## config.mk

```make
export PLATFORM = asap7
export DESIGN_NAME = uart_mmio_ctrl_flat
export DESIGN_NICKNAME = d
export VERILOG_FILES = /design/src/rtl/uart_ctrl_pkg.sv /design/src/rtl/uart_mmio_ctrl_if.sv /design/src/rtl/uart_fifo.sv /design/src/rtl/uart_mmio_ctrl.sv /design/src/flat_wrapper.sv
export SDC_FILE = /design/constraint.sdc
export NUM_CORES = 1
export LEC_CHECK = 0
export BUFFER_PORTS_ARGS = -buffer_cell BUFx2_ASAP7_75t_R
export CORE_AREA = 2.5 2.5 14.6 14.8
export CORNER = WC
export DETAILED_ROUTE_END_ITERATION = 8
export DIE_AREA = 0 0 17.1 17.3
export PLACE_DENSITY = 0.69
export SLEW_MARGIN = 20
export SYNTH_ARGS = -nofsm -noshare
export SYNTH_HDL_FRONTEND = slang
export SYNTH_SLANG_ARGS = --single-unit
```

## constraint.sdc

```tcl
# times in ps, capacitances in fF
create_clock -name clk -period 740 [get_ports clk]
set_clock_uncertainty 10 [all_clocks]
set_input_delay 111 -clock clk [delete_from_list [all_inputs] [get_ports clk]]
set_output_delay 111 -clock clk [all_outputs]
set_load 0.5 [all_outputs]
```

## src/rtl/uart_ctrl_pkg.sv

```systemverilog
// Shared definitions for the UART memory-mapped controller: register map,
// STATUS bit positions and the TX/RX sequencer state encodings.
package uart_ctrl_pkg;

  localparam int unsigned ADDR_W = 3;
  localparam int unsigned DATA_W = 8;

  localparam logic [ADDR_W-1:0] ADDR_DATA   = ADDR_W'(0);
  localparam logic [ADDR_W-1:0] ADDR_STATUS = ADDR_W'(5);

  localparam int unsigned ST_TX_NFULL  = 0;
  localparam int unsigned ST_RX_NEMPTY = 1;
  localparam int unsigned ST_TX_OVF    = 2;
  localparam int unsigned ST_RX_OVF    = 3;
  localparam int unsigned ST_TX_IDLE   = 4;

  typedef enum logic [1:0] {
    TX_IDLE    = 2'd0,
    TX_WAIT_HI = 2'd1,
    TX_WAIT_LO = 2'd2
  } tx_state_e;

  typedef enum logic [1:0] {
    RX_IDLE     = 2'd0,
    RX_CLEAR    = 2'd1,
    RX_WAIT_LOW = 2'd2
  } rx_state_e;

endpackage

```

## src/rtl/uart_mmio_ctrl_if.sv

```systemverilog
// Single-cycle request / registered-ack register bus used by the UART controller.
interface uart_mmio_ctrl_if;
  import uart_ctrl_pkg::*;

  logic              bus_req;
  logic              bus_we;
  logic [ADDR_W-1:0] bus_addr;
  logic [DATA_W-1:0] bus_wdata;
  logic [DATA_W-1:0] bus_rdata;
  logic              bus_ack;

  modport master (
    output bus_req, bus_we, bus_addr, bus_wdata,
    input  bus_rdata, bus_ack
  );

  modport slave (
    input  bus_req, bus_we, bus_addr, bus_wdata,
    output bus_rdata, bus_ack
  );

endinterface

```

## src/rtl/uart_fifo.sv

```systemverilog
// Synchronous FIFO with registered full/empty flags and a combinational head.
// A push while full is accepted only when a pop happens in the same cycle.
module uart_fifo #(
  parameter int unsigned DEPTH = 4,
  parameter int unsigned WIDTH = 8
) (
  input  logic             clk,
  input  logic             rst_n,
  input  logic             push,
  input  logic             pop,
  input  logic [WIDTH-1:0] wdata,
  output logic [WIDTH-1:0] head,
  output logic             full,
  output logic             empty
);

  localparam int unsigned PTR_W = (DEPTH > 1) ? $clog2(DEPTH) : 1;
  localparam int unsigned CNT_W = PTR_W + 1;

  logic [WIDTH-1:0] mem [DEPTH];
  logic [PTR_W-1:0] wr_ptr_q, rd_ptr_q;
  logic [CNT_W-1:0] count_q, count_d;
  logic             do_push, do_pop;

  assign do_push = push & (~full | pop);
  assign do_pop  = pop & ~empty;
  assign head    = mem[rd_ptr_q];

  always_comb begin
    count_d = count_q;
    case ({do_push, do_pop})
      2'b10:   count_d = count_q + CNT_W'(1);
      2'b01:   count_d = count_q - CNT_W'(1);
      default: count_d = count_q;
    endcase
  end

  // Pointers wrap naturally because DEPTH is a power of two
  always_ff @(posedge clk or negedge rst_n) begin
    if (!rst_n) begin
      wr_ptr_q <= '0;
      rd_ptr_q <= '0;
      count_q  <= '0;
      full     <= 1'b0;
      empty    <= 1'b1;
    end else begin
      if (do_push) wr_ptr_q <= wr_ptr_q + PTR_W'(1);
      if (do_pop)  rd_ptr_q <= rd_ptr_q + PTR_W'(1);
      count_q <= count_d;
      full    <= (count_d == CNT_W'(DEPTH));
      empty   <= (count_d == '0);
    end
  end

  always_ff @(posedge clk) begin
    if (do_push) mem[wr_ptr_q] <= wdata;
  end

endmodule

```

## src/rtl/uart_mmio_ctrl.sv

```systemverilog
// Register-mapped UART controller: DATA/STATUS registers over a one-cycle bus,
// TX and RX byte FIFOs, and handshake sequencers toward the byte transmitter/receiver.
module uart_mmio_ctrl
  import uart_ctrl_pkg::*;
#(
  parameter int unsigned FIFO_DEPTH = 4
) (
  input  logic              clk,
  input  logic              rst_n,
  uart_mmio_ctrl_if.slave   bus,
  output logic              tx_start,
  output logic [DATA_W-1:0] tx_data,
  input  logic              tx_busy,
  input  logic              rx_ready,
  input  logic [DATA_W-1:0] rx_data,
  output logic              rx_clear
);

  tx_state_e         tx_state_q, tx_state_d;
  rx_state_e         rx_state_q, rx_state_d;
  logic              tx_full, tx_empty, rx_full, rx_empty;
  logic [DATA_W-1:0] tx_head, rx_head;
  logic              tx_push, tx_pop, rx_push, rx_pop;
  logic              tx_ovf_q, tx_ovf_d, rx_ovf_q, rx_ovf_d, rx_ovf_set;
  logic              tx_start_d, rx_clear_d, ack_d;
  logic [DATA_W-1:0] tx_data_d, rdata_d, status;
  logic              wr_data, rd_data, rd_status;

  // Register decode; reserved offsets and STATUS writes fall through untouched
  always_comb begin
    wr_data   = bus.bus_req &  bus.bus_we & (bus.bus_addr == ADDR_DATA);
    rd_data   = bus.bus_req & ~bus.bus_we & (bus.bus_addr == ADDR_DATA);
    rd_status = bus.bus_req & ~bus.bus_we & (bus.bus_addr == ADDR_STATUS);
    rx_pop    = rd_data & ~rx_empty;
  end

  // TX sequencer: launch one byte, then follow tx_busy high and back low
  always_comb begin
    tx_state_d = tx_state_q;
    tx_start_d = 1'b0;
    tx_data_d  = tx_data;
    tx_pop     = 1'b0;
    case (tx_state_q)
      TX_IDLE: begin
        if (!tx_empty && !tx_busy) begin
          tx_start_d = 1'b1;
          tx_data_d  = tx_head;
          tx_pop     = 1'b1;
          tx_state_d = TX_WAIT_HI;
        end
      end
      TX_WAIT_HI: if (tx_busy)  tx_state_d = TX_WAIT_LO;
      TX_WAIT_LO: if (!tx_busy) tx_state_d = TX_IDLE;
      default:    tx_state_d = TX_IDLE;
    endcase
    tx_push = wr_data & (~tx_full | tx_pop);
  end

  // RX sequencer: capture once, pulse rx_clear, wait for the receiver to release
  always_comb begin
    rx_state_d = rx_state_q;
    rx_clear_d = 1'b0;
    rx_push    = 1'b0;
    rx_ovf_set = 1'b0;
    case (rx_state_q)
      RX_IDLE: begin
        if (rx_ready) begin
          if (!rx_full || rx_pop) rx_push    = 1'b1;
          else                    rx_ovf_set = 1'b1;
          rx_clear_d = 1'b1;
          rx_state_d = RX_CLEAR;
        end
      end
      RX_CLEAR:    rx_state_d = RX_WAIT_LOW;
      RX_WAIT_LOW: if (!rx_ready) rx_state_d = RX_IDLE;
      default:     rx_state_d = RX_IDLE;
    endcase
  end

  // Read data and sticky overflow flags; a new overflow wins over a STATUS clear
  always_comb begin
    status               = '0;
    status[ST_TX_NFULL]  = ~tx_full;
    status[ST_RX_NEMPTY] = ~rx_empty;
    status[ST_TX_OVF]    = tx_ovf_q;
    status[ST_RX_OVF]    = rx_ovf_q;
    status[ST_TX_IDLE]   = tx_empty & (tx_state_q == TX_IDLE);
    rdata_d = '0;
    if (rd_data)        rdata_d = rx_empty ? '0 : rx_head;
    else if (rd_status) rdata_d = status;
    ack_d    = bus.bus_req;
    tx_ovf_d = (tx_ovf_q & ~rd_status) | (wr_data & ~tx_push);
    rx_ovf_d = (rx_ovf_q & ~rd_status) | rx_ovf_set;
  end

  always_ff @(posedge clk or negedge rst_n) begin
    if (!rst_n) begin
      tx_state_q    <= TX_IDLE;
      rx_state_q    <= RX_IDLE;
      tx_start      <= 1'b0;
      tx_data       <= '0;
      rx_clear      <= 1'b0;
      tx_ovf_q      <= 1'b0;
      rx_ovf_q      <= 1'b0;
      bus.bus_ack   <= 1'b0;
      bus.bus_rdata <= '0;
    end else begin
      tx_state_q    <= tx_state_d;
      rx_state_q    <= rx_state_d;
      tx_start      <= tx_start_d;
      tx_data       <= tx_data_d;
      rx_clear      <= rx_clear_d;
      tx_ovf_q      <= tx_ovf_d;
      rx_ovf_q      <= rx_ovf_d;
      bus.bus_ack   <= ack_d;
      bus.bus_rdata <= rdata_d;
    end
  end

  uart_fifo #(.DEPTH(FIFO_DEPTH), .WIDTH(DATA_W)) u_tx_fifo (
    .clk   (clk),
    .rst_n (rst_n),
    .push  (tx_push),
    .pop   (tx_pop),
    .wdata (bus.bus_wdata),
    .head  (tx_head),
    .full  (tx_full),
    .empty (tx_empty)
  );

  uart_fifo #(.DEPTH(FIFO_DEPTH), .WIDTH(DATA_W)) u_rx_fifo (
    .clk   (clk),
    .rst_n (rst_n),
    .push  (rx_push),
    .pop   (rx_pop),
    .wdata (rx_data),
    .head  (rx_head),
    .full  (rx_full),
    .empty (rx_empty)
  );

endmodule
```

## src/flat_wrapper.sv

```systemverilog
// flat-port wrapper written by rule: the top's interface ports become plain ports
module uart_mmio_ctrl_flat import uart_ctrl_pkg::*;
#(
  parameter int unsigned FIFO_DEPTH = 4
)
  (clk, rst_n, tx_start, tx_data, tx_busy, rx_ready, rx_data, rx_clear, bus_bus_req, bus_bus_we, bus_bus_addr, bus_bus_wdata, bus_bus_rdata, bus_bus_ack);
  uart_mmio_ctrl_if bus_i ();
  input  logic clk;
  input  logic rst_n;
  output logic tx_start;
  output logic [DATA_W-1:0] tx_data;
  input  logic tx_busy;
  input  logic rx_ready;
  input  logic [DATA_W-1:0] rx_data;
  output logic rx_clear;
  input wire logic [$bits(bus_i.bus_req)-1:0] bus_bus_req;
  input wire logic [$bits(bus_i.bus_we)-1:0] bus_bus_we;
  input wire logic [$bits(bus_i.bus_addr)-1:0] bus_bus_addr;
  input wire logic [$bits(bus_i.bus_wdata)-1:0] bus_bus_wdata;
  output wire logic [$bits(bus_i.bus_rdata)-1:0] bus_bus_rdata;
  output wire logic [$bits(bus_i.bus_ack)-1:0] bus_bus_ack;
  assign bus_i.bus_req = bus_bus_req;
  assign bus_i.bus_we = bus_bus_we;
  assign bus_i.bus_addr = bus_bus_addr;
  assign bus_i.bus_wdata = bus_bus_wdata;
  assign bus_bus_rdata = bus_i.bus_rdata;
  assign bus_bus_ack = bus_i.bus_ack;
  uart_mmio_ctrl #(.FIFO_DEPTH(FIFO_DEPTH)) u_core (.clk(clk), .rst_n(rst_n), .bus(bus_i), .tx_start(tx_start), .tx_data(tx_data), .tx_busy(tx_busy), .rx_ready(rx_ready), .rx_data(rx_data), .rx_clear(rx_clear));
endmodule
```

## asap7_excerpts/config.mk

```make
# From asap7/config.mk (excerpt)
# The design's config.mk overrides what is set with ?=.
export DONT_USE_CELLS          = *x1p*_ASAP7* *xp*_ASAP7*
export DONT_USE_CELLS          += SDF* ICG*
export IO_PLACER_H             ?= M4
export IO_PLACER_V             ?= M5
export MIN_ROUTING_LAYER       ?= M2
export MIN_CLK_ROUTING_LAYER   ?= M4
export MAX_ROUTING_LAYER       ?= M7
```

## asap7_excerpts/tech.lef

```lef
# From asap7/lef/asap7_tech_1x_201209.lef (excerpt)
LAYER M2
  TYPE ROUTING ;
  DIRECTION HORIZONTAL ;
  WIDTH 0.018 ;
  PITCH 0.045 0.036 ;
END M2
LAYER M3
  TYPE ROUTING ;
  DIRECTION VERTICAL ;
  PITCH 0.036 ;
  WIDTH 0.018 ;
END M3
LAYER M4
  TYPE ROUTING ;
  DIRECTION HORIZONTAL ;
  PITCH 0.048 ;
  WIDTH 0.024 ;
END M4
LAYER M5
  TYPE ROUTING ;
  DIRECTION VERTICAL ;
  PITCH 0.048 ;
  WIDTH 0.024 ;
END M5
LAYER M6
  TYPE ROUTING ;
  DIRECTION HORIZONTAL ;
  PITCH 0.064 ;
  WIDTH 0.032 ;
END M6
LAYER M7
  TYPE ROUTING ;
  DIRECTION VERTICAL ;
  PITCH 0.064 ;
  WIDTH 0.032 ;
  TYPE ROUTING ;
  DIRECTION VERTICAL ;
END M7
# From asap7/lef/asap7sc7p5t_28_R_1x_220121a.lef (excerpt)
SITE asap7sc7p5t
  CLASS CORE ;
  SIZE 0.054 BY 0.270 ;
END asap7sc7p5t
```

## asap7_excerpts/setRC.tcl

```tcl
# From asap7/setRC.tcl (excerpt)
# kohm/um and fF/um, for estimates until the routed wires are extracted.
set_layer_rc -layer M2 -resistance 4.62311E-02 -capacitance 1.84542E-01
set_layer_rc -layer M3 -resistance 3.63251E-02 -capacitance 1.53955E-01
set_layer_rc -layer M4 -resistance 2.03083E-02 -capacitance 1.89434E-01
set_layer_rc -layer M5 -resistance 1.93005E-02 -capacitance 1.71593E-01
set_layer_rc -layer M6 -resistance 1.18619E-02 -capacitance 1.76146E-01
set_layer_rc -layer M7 -resistance 1.25311E-02 -capacitance 1.47030E-01
set_wire_rc -signal -resistance 3.23151E-02 -capacitance 1.73323E-01
set_wire_rc -clock -resistance 5.13971E-02 -capacitance 1.44549E-01
```

## asap7_excerpts/cells.lib

```liberty
/* Parts of the Liberty data used for synthesis and timing (excerpt, values as in the source).
   Cells: for some kinds of gate, the type with the most instances after synthesis (run 1). It also
   covers part of the worst setup path after layout (run 1). Delay tables are given for some arcs of
   that path, cut to the rows and columns near its slews and loads. Of an arc's conditions, only
   those that set its delay on the path are kept. Units and nominal conditions, the same in each
   file, are given once. Other cells, attributes and tables are omitted. */
/* asap7/lib/NLDM/asap7sc7p5t_AO_RVT_SS_nldm_211120.lib.gz */
library (asap7sc7p5t_AO_RVT_SS_nldm_211120) {
  delay_model : table_lookup;
  capacitive_load_unit (1,ff);
  leakage_power_unit : "1pW";
  time_unit : "1ps";
  voltage_unit : "1V";
  nom_temperature : 100;
  nom_voltage : 0.63;
  operating_conditions (PVT_0P63V_100C) {
    process : 1;
    temperature : 100;
    voltage : 0.63;
  }
  lu_table_template (delay_template_7x7_x1) {
    variable_1 : input_net_transition;
    variable_2 : total_output_net_capacitance;
  }
  cell (AO21x1_ASAP7_75t_R) {
    area : 0.08748;
    leakage_power () {
      value : 1595.57;
    }
    pin (Y) {
      direction : output;
      function : "(A1 * A2) + (B)";
    }
    pin (A1) {
      direction : input;
      capacitance : 0.514506;
      rise_capacitance : 0.514506;
      fall_capacitance : 0.50706;
    }
    pin (A2) {
      direction : input;
      capacitance : 0.528252;
      rise_capacitance : 0.528014;
      fall_capacitance : 0.528252;
    }
    pin (B) {
      direction : input;
      capacitance : 0.529141;
      rise_capacitance : 0.525341;
      fall_capacitance : 0.529141;
    }
  }
  cell (AOI21x1_ASAP7_75t_R) {
    area : 0.11664;
    pin (Y) {
      direction : output;
      function : "(!A1 * !B) + (!A2 * !B)";
      timing () {
        related_pin : "B";
        timing_sense : negative_unate;
        timing_type : combinational;
        when : "(A1 * !A2)";
        cell_rise (delay_template_7x7_x1) {
          index_1 ("10, 20, 40");
          index_2 ("0.36, 0.72, 1.44");
          values ( \
            "14.0341, 16.4854, 21.2389", \
            "17.0664, 19.4792, 24.1901", \
            "21.4104, 24.5949, 30.3571" \
          );
        }
      }
    }
    pin (A1) {
      direction : input;
      capacitance : 1.02945;
      rise_capacitance : 1.02081;
      fall_capacitance : 1.02945;
    }
    pin (A2) {
      direction : input;
      capacitance : 0.885352;
      rise_capacitance : 0.885352;
      fall_capacitance : 0.883103;
    }
    pin (B) {
      direction : input;
      capacitance : 1.06635;
      rise_capacitance : 1.06635;
      fall_capacitance : 1.06424;
    }
  }
}
/* asap7/lib/NLDM/asap7sc7p5t_INVBUF_RVT_SS_nldm_220122.lib.gz */
library (asap7sc7p5t_INVBUF_RVT_SS_nldm_211120) {
  lu_table_template (delay_template_7x7_x1) {
    variable_1 : input_net_transition;
    variable_2 : total_output_net_capacitance;
  }
  cell (INVx1_ASAP7_75t_R) {
    area : 0.04374;
    leakage_power () {
      value : 707.158;
    }
    pin (Y) {
      direction : output;
      function : "!A";
      timing () {
        related_pin : "A";
        timing_sense : negative_unate;
        timing_type : combinational;
        cell_fall (delay_template_7x7_x1) {
          index_1 ("80, 160, 320");
          index_2 ("5.76, 11.52");
          values ( \
            "61.344, 89.3587", \
            "84.6722, 119.795", \
            "116.631, 166.354" \
          );
        }
      }
    }
    pin (A) {
      direction : input;
      capacitance : 0.578766;
      rise_capacitance : 0.578766;
      fall_capacitance : 0.578112;
    }
  }
}
/* asap7/lib/NLDM/asap7sc7p5t_OA_RVT_SS_nldm_211120.lib.gz */
library (asap7sc7p5t_OA_RVT_SS_nldm_211120) {
  lu_table_template (delay_template_7x7_x1) {
    variable_1 : input_net_transition;
    variable_2 : total_output_net_capacitance;
  }
  cell (OA211x2_ASAP7_75t_R) {
    area : 0.11664;
    pin (Y) {
      direction : output;
      function : "(A1 * B * C) + (A2 * B * C)";
      timing () {
        related_pin : "C";
        timing_sense : positive_unate;
        timing_type : combinational;
        when : "(A1 * A2 * B)";
        cell_fall (delay_template_7x7_x1) {
          index_1 ("80, 160");
          index_2 ("1.44, 2.88");
          values ( \
            "82.7357, 88.9136", \
            "109.168, 115.834" \
          );
        }
      }
    }
    pin (A1) {
      direction : input;
      capacitance : 0.452518;
      rise_capacitance : 0.450054;
      fall_capacitance : 0.452518;
    }
    pin (A2) {
      direction : input;
      capacitance : 0.481403;
      rise_capacitance : 0.481403;
      fall_capacitance : 0.480953;
    }
    pin (B) {
      direction : input;
      capacitance : 0.364942;
      rise_capacitance : 0.364942;
      fall_capacitance : 0.359935;
    }
    pin (C) {
      direction : input;
      capacitance : 0.375156;
      rise_capacitance : 0.375156;
      fall_capacitance : 0.368269;
    }
  }
  cell (OA21x2_ASAP7_75t_R) {
    area : 0.10206;
    leakage_power () {
      value : 2495.68;
    }
    pin (Y) {
      direction : output;
      function : "(A1 * B) + (A2 * B)";
    }
    pin (A1) {
      direction : input;
      capacitance : 0.513005;
      rise_capacitance : 0.508331;
      fall_capacitance : 0.513005;
    }
    pin (A2) {
      direction : input;
      capacitance : 0.542924;
      rise_capacitance : 0.542924;
      fall_capacitance : 0.542145;
    }
    pin (B) {
      direction : input;
      capacitance : 0.531608;
      rise_capacitance : 0.531608;
      fall_capacitance : 0.525547;
    }
  }
}
/* asap7/lib/NLDM/asap7sc7p5t_SEQ_RVT_SS_nldm_220123.lib */
library (asap7sc7p5t_SEQ_RVT_SS_nldm_220123) {
  lu_table_template (delay_template_7x7) {
    variable_1 : input_net_transition;
    variable_2 : total_output_net_capacitance;
  }
  cell (DFFASRHQNx1_ASAP7_75t_R) {
    area : 0.37908;
    pin (QN) {
      direction : output;
      function : "IQN";
      timing () {
        related_pin : "CLK";
        timing_sense : non_unate;
        timing_type : rising_edge;
        cell_fall (delay_template_7x7) {
          index_1 ("20, 40, 80");
          index_2 ("2.88, 5.76");
          values ( \
            "109.433, 129.978", \
            "116.347, 136.878", \
            "127.4, 147.952" \
          );
        }
      }
    }
    pin (CLK) {
      direction : input;
      capacitance : 0.433982;
      rise_capacitance : 0.433982;
      fall_capacitance : 0.433396;
    }
    pin (D) {
      direction : input;
      capacitance : 0.527811;
      rise_capacitance : 0.527811;
      fall_capacitance : 0.521693;
    }
    pin (RESETN) {
      direction : input;
      capacitance : 0.704025;
      rise_capacitance : 0.704025;
      fall_capacitance : 0.701066;
    }
    pin (SETN) {
      direction : input;
      capacitance : 1.02641;
      rise_capacitance : 1.02641;
      fall_capacitance : 1.0259;
    }
    ff (IQN,IQNN) {
      clear : "!SETN";
      clocked_on : "CLK";
      next_state : "!D";
      preset : "!RESETN";
    }
  }
  cell (DFFHQNx1_ASAP7_75t_R) {
    area : 0.2916;
    leakage_power () {
      value : 3148.24;
    }
    pin (QN) {
      direction : output;
      function : "IQN";
    }
    pin (CLK) {
      direction : input;
      capacitance : 0.446638;
      rise_capacitance : 0.446567;
      fall_capacitance : 0.446638;
    }
    pin (D) {
      direction : input;
      capacitance : 0.524726;
      rise_capacitance : 0.524726;
      fall_capacitance : 0.518657;
    }
    ff (IQN,IQNN) {
      clocked_on : "CLK";
      next_state : "!D";
    }
  }
}
/* asap7/lib/NLDM/asap7sc7p5t_SIMPLE_RVT_SS_nldm_211120.lib.gz */
library (asap7sc7p5t_SIMPLE_RVT_SS_nldm_211120) {
  lu_table_template (delay_template_7x7_x1) {
    variable_1 : input_net_transition;
    variable_2 : total_output_net_capacitance;
  }
  cell (NAND2x1_ASAP7_75t_R) {
    area : 0.08748;
    leakage_power () {
      value : 1019.9;
    }
    pin (Y) {
      direction : output;
      function : "(!A) + (!B)";
    }
    pin (A) {
      direction : input;
      capacitance : 0.924899;
      rise_capacitance : 0.924899;
      fall_capacitance : 0.89242;
    }
    pin (B) {
      direction : input;
      capacitance : 0.924444;
      rise_capacitance : 0.924352;
      fall_capacitance : 0.924444;
    }
  }
  cell (OR3x1_ASAP7_75t_R) {
    area : 0.08748;
    pin (Y) {
      direction : output;
      function : "(A) + (B) + (C)";
      timing () {
        related_pin : "C";
        timing_sense : positive_unate;
        timing_type : combinational;
        cell_rise (delay_template_7x7_x1) {
          index_1 ("20, 40, 80");
          index_2 ("5.76, 11.52");
          values ( \
            "58.8839, 95.7981", \
            "65.1122, 102.049", \
            "73.7287, 110.695" \
          );
        }
      }
    }
    pin (A) {
      direction : input;
      capacitance : 0.549179;
      rise_capacitance : 0.549179;
      fall_capacitance : 0.548439;
    }
    pin (B) {
      direction : input;
      capacitance : 0.510903;
      rise_capacitance : 0.504309;
      fall_capacitance : 0.510903;
    }
    pin (C) {
      direction : input;
      capacitance : 0.511424;
      rise_capacitance : 0.50249;
      fall_capacitance : 0.511424;
    }
  }
}
```

== Word-level counts from Yosys, hierarchy flattened ==
Memory sizes are Yosys's and may differ from the RTL's. A register that Yosys moved wholly into a read port is not among the register bits.
Cells that the tools add are included.
Storage, ports and cells
  output and inout bits: 19
  memories: 2
  word-level logic and storage cells: 110
  bits in registers: 35
  memory bits (writable): 64
Cells by class
  reduce and logical (&&, ||, !) cells: 14
  $add $sub $neg: 8
  bitwise operators: 26
  equal/unequal tests: 16
  mux-type cells: 26
Memories
  u_core.u_rx_fifo.mem: words 4, width 8, read ports 1, clocked after Yosys merged registers in 0, write ports 1, RTL line uart_fifo.sv:20  | logic [WIDTH-1:0] mem [DEPTH];
  u_core.u_tx_fifo.mem: words 4, width 8, read ports 1, clocked after Yosys merged registers in 1, write ports 1, RTL line uart_fifo.sv:20
Operator list (count)
  $mux 8: 2
  $and 1x1->1: 15
  $mux 1: 14
  $pmux 2 s3: 2
  $pmux 3 s2: 2
  $mux 2: 5
  $eq 3x3->1 const B: 3
  $logic_not 3->1: 3
  $add 2x1->2 const B: 4
  $eq 2x1->1 const B: 4
  $eq 2x2->1 const B: 4
  $ne 2x2->1 const B: 4
  $not 1->1: 7
  $add 3x1->3 const B: 2
  $sub 3x1->3 const B: 2
  $mux 5: 1
  $logic_not 1->1: 4
  $logic_not 2->1: 2
  $or 1x1->1: 4
  $reduce_and 2->1: 2
  $reduce_and 3->1: 1
  $ne 2x1->1 const B: 1
  $logic_and 1x1->1: 1
  $logic_or 1x1->1: 1

== Depth between registers and ports, before layout ==
Gate-level depths: netlist (run 1).
  word-level depth: 12
  gate-level depth with buffers: 8

== Hierarchy ==
A second synthesis (run 1) with hierarchy kept.
Unflattened totals
  cells, all modules: 545
  area total of the unflattened synthesis: 73.585 um^2
Modules (own cells, without submodules)
  uart_fifo (u_core.u_rx_fifo): area an instance 28.577 um^2, cells each 214, times used 1
  uart_fifo (u_core.u_tx_fifo): area an instance 28.577 um^2, cells each 219, times used 1
  uart_mmio_ctrl: area an instance 16.432 um^2, cells each 112, times used 1

== Worst setup path before layout (run 1) ==
No wires, ideal clock.
  path type: input -> register
  start: input bus_bus_addr[0]
  end: memory u_core.u_tx_fifo.mem[2][6]
  data required time: 701.8 ps
  arrival time: 414.5 ps
  stages: 8
  path slack: 287.3 ps
  cell sequence: OR2x2 > OR4x1 > BUFx6f > OR4x1 > BUFx6f > BUFx12f > NAND2x1 > OA21x2
On the way
  longest elaborated chain between the ends: 6
Ends and longest elaborated chain
  from (decl): RTL line flat_wrapper.sv:18  | input wire logic [$bits(bus_i.bus_addr)-1:0] bus_bus_addr;
  $logic_not 3->1: RTL line uart_mmio_ctrl.sv:31  | wr_data = bus.bus_req & bus.bus_we & (bus.bus_addr == ADDR_DATA);
  $and 1x1->1: RTL line uart_mmio_ctrl.sv:31
  $and 1x1->1: RTL line uart_mmio_ctrl.sv:56  | tx_push = wr_data & (~tx_full | tx_pop);
  $and 1x1->1: RTL line uart_fifo.sv:25  | assign do_push = push & (~full | pop);
  $mux 1: RTL line uart_fifo.sv:56  | if (do_push) mem[wr_ptr_q] <= wdata;
  $mux 1 (not written as such): RTL line uart_fifo.sv:56
  to (decl): RTL line uart_fifo.sv:20
No other way between the ends.

== Worst setup path in the final report (run 1) ==
  start: register u_core.tx_state_q[0]
  end: register u_core.tx_data[5] (read register of u_core.u_tx_fifo.mem)
On the way
  longest elaborated chain between the ends: 2
Ends and longest elaborated chain
  from (decl): RTL line uart_mmio_ctrl.sv:19  | tx_state_e tx_state_q, tx_state_d;
  from (signal assigned): RTL line uart_mmio_ctrl.sv:108  | tx_state_q <= tx_state_d;
  $logic_not 2->1: RTL line uart_mmio_ctrl.sv:43  | case (tx_state_q)
  $reduce_and 2->1 (no line)
  to (decl): RTL line uart_mmio_ctrl.sv:12  | output logic [DATA_W-1:0] tx_data,
No other way between the ends.
A chain may end at the register's enable or synchronous reset.

== Use of the excerpt's cells after synthesis (run 1) ==
Cells by type
  INVx1: count 78, area 3.412 um^2
  NAND2x1: count 66, area 5.774 um^2
  DFFHQNx1: count 64, area 18.662 um^2
  AO21x1: count 50, area 4.374 um^2
  OA21x2: count 44, area 4.491 um^2
  DFFASRHQNx1: count 43, area 16.300 um^2
  OA211x2: count 30, area 3.499 um^2
  OR3x1: count 6, area 0.525 um^2
  AOI21x1: count 5, area 0.583 um^2
  types not in the excerpt (22): count 133, area 13.734 um^2
  all cells: count 519, area 71.355 um^2

== Worst setup path after layout (run 1), arc by arc ==
Loads are pin plus wire capacitance. Wire resistance can move a delay away from a plain table lookup.
Start of the path
  path type: register -> register
  clock arrival at the launching flip-flop: 98.0 ps
Arc by arc
  DFFASRHQNx1: pins CLK to QN, transitions rise to fall, wire delay to the input 0.0 ps, input transition 46.0 ps, fanout 5, load 3.64 fF, cell delay 123.3 ps
  NAND2x1: pins A to Y, transitions fall to rise, wire delay to the input 0.2 ps, input transition 68.7 ps, fanout 2, load 1.68 fF, cell delay 42.7 ps
  OR3x1: pins C to Y, transitions rise to rise, wire delay to the input 0.1 ps, input transition 47.0 ps, fanout 12, load 10.09 fF, cell delay 93.4 ps
  INVx1: pins A to Y, transitions rise to fall, wire delay to the input 0.6 ps, input transition 155.3 ps, fanout 15, load 9.54 fF, cell delay 105.4 ps
  OA211x2: pins C to Y, transitions fall to fall, wire delay to the input 1.7 ps, input transition 132.7 ps, fanout 1, load 1.20 fF, cell delay 99.0 ps
  AOI21x1: pins B to Y, transitions fall to rise, wire delay to the input 0.1 ps, input transition 25.8 ps, fanout 1, load 0.70 fF, cell delay 20.8 ps
At the end point
  arrival time: 585.4 ps
  data required time: 795.3 ps
  path slack: 209.9 ps

==> results of run 1 <==
synth_stat cells:
cell type	instances	area, um^2
AO221x1	5	0.729
OR2x2	1	0.0875
AND2x2	11	0.962
INVx1	78	3.41
XOR2x2	2	0.321
OR3x1	6	0.525
OAI22x1	1	0.146
DFFASRHQNx1	43	16.3
OA21x2	44	4.49
OR5x1	1	0.117
BUFx12f	1	0.262
AND4x1	11	1.12
NOR2x1	30	2.62
BUFx3	7	0.612
AOI21x1	5	0.583
AND3x1	8	0.700
OAI21x1	3	0.350
AO31x2	1	0.233
DFFHQNx1	64	18.7
OA31x2	1	0.219
NAND3x1	1	0.160
AO32x1	6	0.700
XNOR2x2	11	1.76
BUFx2	24	1.75
OR4x1	3	0.306
OA211x2	30	3.50
TIEHIx1	1	0.0437
AND5x1	2	0.233
NAND2x1	66	5.77
BUFx6f	2	0.292
AO21x1	50	4.37
worst paths after layout:
check                                          start                           end  depth (start not counted)
min in group clk                         bus_bus_req            u_core.bus.bus_ack                          2
worst max register to register  u_core.tx_state_q[0]             u_core.tx_data[5]                          5
max in group asynchronous                      rst_n  u_core.u_tx_fifo.rd_ptr_q[0]                          2
worst max-delay path            u_core.tx_state_q[0]             u_core.tx_data[5]                          5
worst min-delay path                           rst_n          u_core.tx_state_q[1]                          1
worst min register to register       u_core.rx_ovf_q               u_core.rx_ovf_q                          1
layer usage:
metal	global-route usage	wire [um]	share of wire	up-vias
M1	-	-	-	1795
M6	0	0	0	0
M7	0	0	0	-
M2	0.115	512	0.41	2478
M5	0.0165	36	0.029	0
M3	0.102	608	0.48	211
M4	0.0209	102	0.081	29
kinds of logic (layout without fill, tap and decap cells):
group / count (synthesis) / after routing / synth area share
buffers and inverters: 112 / 144 / 0.0887
AOI/OAI and AO/OA: 146 / 146 / 0.215
xor gates and xnor gates: 13 / 13 / 0.0292
and+or+nand+nor: 140 / 140 / 0.177
other: 1 / 43 / 0.000613
DFF: 107 / 107 / 0.490
state kept, by name, indices dropped and copies added (netlist names), 2 cells and up:
signal,count
u_core.bus.bus_rdata,8
u_core.rx_state_q,2
u_core.tx_data,8
u_core.tx_state_q,2
u_core.u_rx_fifo.count_q,3
u_core.u_rx_fifo.mem,32
u_core.u_rx_fifo.rd_ptr_q,2
u_core.u_rx_fifo.wr_ptr_q,2
u_core.u_tx_fifo.count_q,3
u_core.u_tx_fifo.mem,32
u_core.u_tx_fifo.rd_ptr_q,2
u_core.u_tx_fifo.wr_ptr_q,2
power breakdown:
part	switching, mW	total [mW]	internal [mW]
registers	0.0524	0.276	0.223
clock network	0.0443	0.0727	0.0283
logic	0.0855	0.208	0.122
cell type report:
cell class                      count  area share
Clock buffer                       13      0.0180
Clock inverter                      3     0.00613
Inverter                           78      0.0435
Multi-Input combinational cell    299       0.382
Sequential cell                   107       0.445
Tap cell                           88      0.0327
Tie cell                           43      0.0240
Timing Repair Buffer               50      0.0479
per-stage QoR:
step / hold WS (ps) / worst slack (ps) / total power, mW / instance area (um^2)
5_1_grt: 22.0 / 187 / 0.580 / 78.5
4_1_cts: 1.38 / 203 / 0.559 / 78.4
2_1_floorplan: 58.2 / 287 / 0.463 / 73.2
3_3_place_gp: 73.4 / 212 / 0.483 / 76.3
3_5_place_dp: 72.2 / 202 / 0.490 / 76.5
6_report: 24.3 / 210 / 0.557 / 78.5
==> results.json, run 1 <==
{
  "final_common_cell": "INVx1",
  "via_per_inst": 6.63,
  "synthDistinctLibCells": 31,
  "fp.dieArea_um2": 296,
  "gp_congestion": 0.515,
  "ios": 44,
  "post-route-util": 0.549,
  "critical_path.top_delay_family": "simple AND/OR/NAND/NOR gates",
  "drv_cap": 0,
  "wire_per_inst_um": 1.85,
  "status": "complete, no violations",
  "dr.pass1.iters": 4,
  "portBuffers": 43,
  "grt_pass1_wl_um": 2050,
  "syn_avg_cell_area_um2": 0.137,
  "path_buf_inv": 1,
  "cts_root_buffer": "BUFx4",
  "regArea_um2": 35.0,
  "clock_latency_ps": 99,
  "start_util": 0.499,
  "tns_ps": 0,
  "core_um2": 143,
  "crit_required_ps": 795,
  "grt.total_usage": 0.0523,
  "crit_chain": "NAND2x1 -> OR3x1 -> INVx1 -> OA211x2 -> AOI21x1",
  "yosys_register_bits": 107,
  "rsz0062_at_grt": "no",
  "start_kind": "flop",
  "die_h_um": 17.3,
  "slowest_delay_ps": 123,
  "syn_area_um2": 71.4,
  "dp_hpwl_um": 911,
  "yosys_warnings": 1,
  "h-tree-depth": 3,
  "clk_pin_slew_ps": 46,
  "multi_input_area_um2": 30.0,
  "post-route-min-period_ps": 530,
  "dp.cells": 664,
  "cts_tree": "built",
  "n_fill_cell": 751,
  "ys_seq_area_frac": 0.490,
  "die_x_um": 17.1,
  "drt-total-wl_um": 1260,
  "drt-initial-drc-count": 108,
  "std_cell_rows": 44,
  "drc": 0,
  "tightest_slew_ps": 235,
  "arrival_ps": 585,
  "clkSinkCount": 107,
  "finalSetupViolCount": 0,
  "drv_slew": 0,
  "p_per_area_mw_per_mm2": 7090,
  "ff2ff_setup_slack_ps": 210,
  "cts_hold_buffers": 0,
  "numCtsBuffers": 9,
  "cts_resized": 0,
  "grt_max_degree": 26,
  "crit_fanout": 15,
  "drive_above_1_share": 0.282,
  "fin_cells": 681,
  "most-common-layout-cells": "INVx1, NAND2x1, DFFHQNx1, AO21x1, BUFx2",
  "relSlewSlack": 0.265,
  "antenna_left": 0,
  "nets": 613,
  "syn-instance-count": 519,
  "timing.fmax_mhz": 1890,
  "cts_setup_buffers": 0,
  "critPathKind": "reg2reg",
  "vias": 4513,
  "area_growth_pct": 10.0,
  "ir_drop_v": 0.00170,
  "grt_pass1_vias": 4177,
  "grt-ovfl-total": 0,
  "hp-class": "in2async",
  "end_kind": "flop",
  "p_leak_nw": 769,
  "diodes": 0,
  "fin_crit_sh": 0.716,
  "hold_viol": 0,
  "max-clock-path-buffers": 2,
  "cp_slowest_cell": "DFFASRHQNx1"
}
Note: power is estimated with default switching activity, not from simulation.
==> inputs of run 2 (changes only) <==
Settings changed: ABC_AREA from default to 1.
Clock period 740 ps to 545 ps, I/O delays scaled along.
==> run 2 against run 1 <==
  * Critical path depth increased by 4
  * Final cell count decreased by 0.15%
  * Largest power group unchanged
  * Synthesized area about the same
  * Utilization increased by 0.61 points
  * Via count decreased by 7.2%
  * Design area increased by 1.1%
  * Critical endpoint is now u_core.u_rx_fifo.mem[0][7]
==> results.json, run 2 <==
{
  "cts_setup_buffers": 0,
  "fin_crit_sh": 0.826,
  "async_reset_ff_frac": 0.402,
  "post-route-util": 0.555,
  "std_cell_rows": 44,
  "clock_latency_ps": 98,
  "yosys.area.top_type": "DFFHQNx1",
  "start_kind": "flop",
  "ios": 44,
  "wire_per_inst_um": 1.69,
  "drv_cap": 0,
  "status": "complete, no violations",
  "dr.pass1.iters": 3,
  "clk_pin_slew_ps": 47,
  "netlist_top_cells_area": "DFFHQNx1, DFFASRHQNx1, AO21x1",
  "n_fill_cell": 742,
  "cts_hold_buffers": 4,
  "cts_tree": "built",
  "synth_top_area_frac": 0.262,
  "ys.flop_type": "DFFHQNx1",
  "cts_resized": 0,
  "core_um2": 143,
  "timing.fmax_mhz": 2220,
  "arrival_ps": 514,
  "relSlewSlack": 0.463,
  "drc": 0,
  "reg.largest.list": "u_core.u_rx_fifo.mem x32, u_core.u_tx_fifo.mem x32",
  "p_per_area_mw_per_mm2": 9660,
  "drive_above_1_share": 0.248,
  "numCtsBuffers": 9,
  "tns_ps": 0,
  "die_h_um": 17.3,
  "clkSinkCount": 107,
  "fin_hold_ws_ps": 7.07,
  "grt_pass1_wl_um": 1870,
  "ys_top_cells_by_count": "AO21x1, NOR2x1, DFFHQNx1, INVx1, DFFASRHQNx1",
  "crit_fanout": 16,
  "antenna_left": 0,
  "drv_slew": 0,
  "nets": 612,
  "synthDistinctLibCells": 32,
  "crit_required_ps": 609,
  "vias": 4190,
  "post-route-min-period_ps": 450,
  "area_growth_pct": 11.3,
  "drt-initial-drc-count": 68,
  "dp_slack_ps": 92.1,
  "dp_hpwl_um": 853,
  "start_util": 0.499,
  "hp-class": "in2reg",
  "end_kind": "flop",
  "p_leak_nw": 771,
  "rsz0062_at_grt": "no",
  "die_x_um": 17.1,
  "ir_drop_v": 0.00226,
  "grt_pass1_vias": 4040,
  "fp.dieArea_um2": 296,
  "timing.final.ws_setup_ps": 95.1,
  "h-tree-depth": 3,
  "dp.cells": 650,
  "diodes": 0,
  "critPathKind": "reg2reg",
  "syn_area_um2": 71.3,
  "tightest_slew_ps": 172,
  "syn_avg_cell_area_um2": 0.144,
  "dpl-instance-area_um2": 76.2,
  "cts_root_buffer": "BUFx4",
  "grt-ovfl-total": 0,
  "grt.total_usage": 0.0480,
  "final_common_cell": "AO21x1",
  "most-common-layout-cells": "AO21x1, NOR2x1, BUFx2, DFFHQNx1, INVx1",
  "gp_congestion": 0.542,
  "via_per_inst": 6.16,
  "yosys_warnings": 1,
  "grt_max_degree": 24,
  "syn-instance-count": 495,
  "ys_seq_area_frac": 0.490,
  "finalSetupViolCount": 0,
  "max-clock-path-buffers": 2,
  "yosys_register_bits": 107,
  "portBuffers": 43,
  "synthMostInstantiatedCell": "AO21x1",
  "hold_viol": 0,
  "stdcell_area_um2": 79.4,
  "drt-total-wl_um": 1150,
  "fin_cells": 680,
  "power_uw": 767
}
run 2: changes by cell type in the layout (fill, tap and decap cells not counted), moves of 8 or more:
cell,before,now
OA211x2,30,1
NOR2x1,30,77
XOR2x2,2,10
NAND2x1,66,28
AND4x1,11,0
OAI21x1,3,11
BUFx2,49,66
AOI21x1,5,20
AO21x2,0,8
OA21x2,44,18
INVx1,78,59
AO21x1,50,78
run 2: final cells by class:
type	instances	area, um^2	share of cell area
multi-input combinational	295	30.0	0.378
timing repair buffer	67	4.90	0.0617
inverter	64	2.87	0.0362
tap	88	2.57	0.0323
clock inverter	3	0.496	0.00625
tie	43	1.88	0.0237
sequential	107	35.0	0.440
clock buffer	13	1.71	0.0215
run 2: metal layers:
layer  track usage  wire [um]  part of all wire  vias up
M1               -          -                 -     1711
M2           0.103        478              0.42     2309
M3          0.0931        540              0.47      133
M4          0.0178         84             0.073       37
M5          0.0204         45             0.039        0
M6               0          0                 0        0
M7               0          0                 0        -
run 2: power breakdown:
part           switching (mW)  internal (mW)  total (mW)
Clock                  0.0600         0.0483       0.108
Combinational           0.139          0.160       0.300
Sequential             0.0570          0.301       0.358
run 2: path summary, 6_finish.rpt:
path | start | end | slack, ps | cells after the start
worst max-delay path | u_core.u_rx_fifo.empty | u_core.u_rx_fifo.mem[0][7] | 95 | 9
worst min-delay path | rx_data[1] | u_core.u_rx_fifo.mem[0][1] | 7 | 3
worst max register to register | u_core.u_rx_fifo.empty | u_core.u_rx_fifo.mem[0][7] | 95 | 9
worst min register to register | u_core.u_rx_fifo.mem[2][3] | u_core.u_rx_fifo.mem[2][3] | 66 | 1
max in group asynchronous | rst_n | u_core.tx_ovf_q | 374 | 3
min in group asynchronous | rst_n | u_core.u_rx_fifo.wr_ptr_q[1] | 17 | 2
run 2: cell families after synthesis:
| kind of cell | count (synthesis) | share of synthesized area |
|---|---|---|
| xor gates and xnor gates | 15 | 0.0339 |
| AOI/OAI and AO/OA | 147 | 0.207 |
| and+or+nand+nor | 133 | 0.180 |
| buffers and inverters | 92 | 0.0889 |
| DFF | 107 | 0.490 |
| other | 1 | 0.000613 |
run 2: worst max-delay path, cell delays in order (launching register included):
cell and delay (ps):
DFFASRHQNx1 103, INVx2 30, NOR3x2 30, NAND2x2 28
NAND2x2 19, NAND2x2 27, OR3x1 34, BUFx2 77
NOR2x1 39, AOI21x1 25
==> inputs of run 3 (changes only) <==
Clock period 545 ps to 470 ps, I/O delays scaled along.
==> run 3 against run 2 <==
  * Sequential cell count unchanged
  * Clock-buffer cell count increased by 1
  * Fmax increased by 2.4%
  * Largest cell class unchanged
  * Routed wire length decreased by 0.70%
  * Non-clock buffer count increased by 8
  * Combinational power increased by 17%
  * Hold slack about the same
==> results.json, run 3 (synthesis results as in run 2) <==
{
  "status": "complete, no violations",
  "critPathKind": "reg2reg",
  "vias": 4249,
  "finalSetupViolCount": 0,
  "power_uw": 887,
  "grt_pass1_vias": 4042,
  "grt-ovfl-total": 0,
  "fin_cells": 688,
  "post-route-min-period_ps": 439,
  "via_per_inst": 6.18,
  "crit_fanout": 6,
  "drt-initial-drc-count": 82,
  "dp.cells": 652,
  "gp_congestion": 0.537,
  "clk_pin_slew_ps": 45,
  "cts_resized": 0,
  "p_seq_frac": 0.467,
  "cts_tree": "built",
  "area_growth_pct": 11.8,
  "start_kind": "flop",
  "rsz0062_at_grt": "no",
  "numCtsBuffers": 9,
  "crit_required_ps": 532,
  "ff2ff_setup_slack_ps": 31,
  "final_common_cell": "AO21x1",
  "start_util": 0.499,
  "h-tree-depth": 3,
  "tns_ps": 0,
  "cts_hold_buffers": 19,
  "end_kind": "flop",
  "nets": 620,
  "reg2reg_depth": 8,
  "stdcell_area_um2": 79.7,
  "drt-total-wl_um": 1140,
  "min_path_cells": 3,
  "power.share.switching": 0.333,
  "pwr-share-comb": 0.396,
  "drv_slew": 0,
  "fin_crit_sh": 0.935,
  "hold_viol": 0,
  "dr.pass1.iters": 4,
  "grt_max_degree": 34,
  "max-clock-path-buffers": 2,
  "grt_pass1_wl_um": 1940,
  "hp-class": "in2reg",
  "cts_setup_buffers": 0,
  "die_x_um": 17.1,
  "dpl-instance-area_um2": 76.4,
  "timing.rr.start": "u_core.rx_state_q[1]",
  "antenna_left": 0,
  "p_sw_uw": 295,
  "most-common-layout-cells": "AO21x1, NOR2x1, BUFx2, DFFHQNx1, INVx1",
  "reg2reg_to": "u_core.u_rx_fifo.empty",
  "fp.dieArea_um2": 296,
  "cts_root_buffer": "BUFx4",
  "core_um2": 143,
  "drc": 0,
  "wire_per_inst_um": 1.66,
  "reg.largest.list": "u_core.u_rx_fifo.mem x32, u_core.u_tx_fifo.mem x32",
  "std_cell_rows": 44,
  "n_fill_cell": 751,
  "p_per_area_mw_per_mm2": 11100,
  "diodes": 0,
  "dp_hpwl_um": 839,
  "die_h_um": 17.3,
  "relSlewSlack": 0.454,
  "clkSinkCount": 107,
  "drive_above_1_share": 0.258,
  "portBuffers": 43,
  "min-delay-start": "rx_ready",
  "power.internal_uw": 591,
  "tightest_slew_ps": 175,
  "clkPwrFrac": 0.138,
  "clock_latency_ps": 99,
  "drv_cap": 0,
  "p_leak_nw": 782,
  "hold_path_end": "u_core.rx_state_q[0]",
  "grt.total_usage": 0.0493,
  "ios": 44,
  "arrival_ps": 501,
  "timing.fmax_mhz": 2280,
  "ir_drop_v": 0.00248
}
-- run 3: critical path, stage by stage (launching register included) --
cell and delay, ps:
DFFASRHQNx1 108, AND3x1 85, INVx2 22, AOI211x1 43, INVx1 26, NAND2x1 25, XOR2x1 40, NAND2x1 32
NOR2x2 20
-- run 3: power groups by stage --
| stage | clock network [mW] | registers (mW) | logic (mW) |
|---|---|---|---|
| after floorplan | 0 | 0.413 | 0.322 |
| after global placement | 0 | 0.421 | 0.346 |
| after detailed placement | 0 | 0.422 | 0.350 |
| after CTS | 0.123 | 0.414 | 0.354 |
| after global routing | 0.130 | 0.419 | 0.374 |
| final | 0.122 | 0.414 | 0.351 |
-- run 3: stage by stage --
step,utilization,worst slack [ps],hold WS [ps]
after global routing,0.557,6.19,1.09
after detailed placement,0.534,34.0,66.9
after floorplan,-,55.4,17.7
final,0.557,30.6,7.03
after CTS,0.557,29.4,0.249
after global placement,0.534,43.2,66.2
-- run 3: how the worst max path moves through the flow --
| stage | start | endpoint | slack, ps |
|---|---|---|---|
| 2_1_floorplan | u_core.tx_state_q[0] | u_core.u_tx_fifo.mem[3][5] | 55 |
| 3_3_place_gp | u_core.rx_state_q[1] | u_core.u_rx_fifo.empty | 43 |
| 3_5_place_dp | u_core.rx_state_q[1] | u_core.u_rx_fifo.full | 34 |
| 4_1_cts | u_core.rx_state_q[1] | u_core.u_rx_fifo.empty | 29 |
| 5_1_grt | u_core.rx_state_q[1] | u_core.u_rx_fifo.full | 6 |
| 6_report | u_core.rx_state_q[1] | u_core.u_rx_fifo.empty | 31 |
-- run 3: cell type report --
type,count,area (um^2),area share
clock inverter,2,0.190,0.00238
tie,43,1.88,0.0236
tap,88,2.57,0.0322
clock buffer,14,1.71,0.0214
timing repair buffer,75,5.55,0.0697
multi-input combinational,295,30.0,0.376
sequential,107,35.0,0.439
inverter,64,2.87,0.0360
-- run 3: layer usage --
layer | vias to the layer above | global-route usage | routed length [um]
M3 | 181 | 0.0931 | 530
M1 | 1727 | - | -
M2 | 2310 | 0.111 | 474
M4 | 31 | 0.0186 | 96
M7 | - | 0 | 0
M6 | 0 | 0 | 0
M5 | 0 | 0.0169 | 39
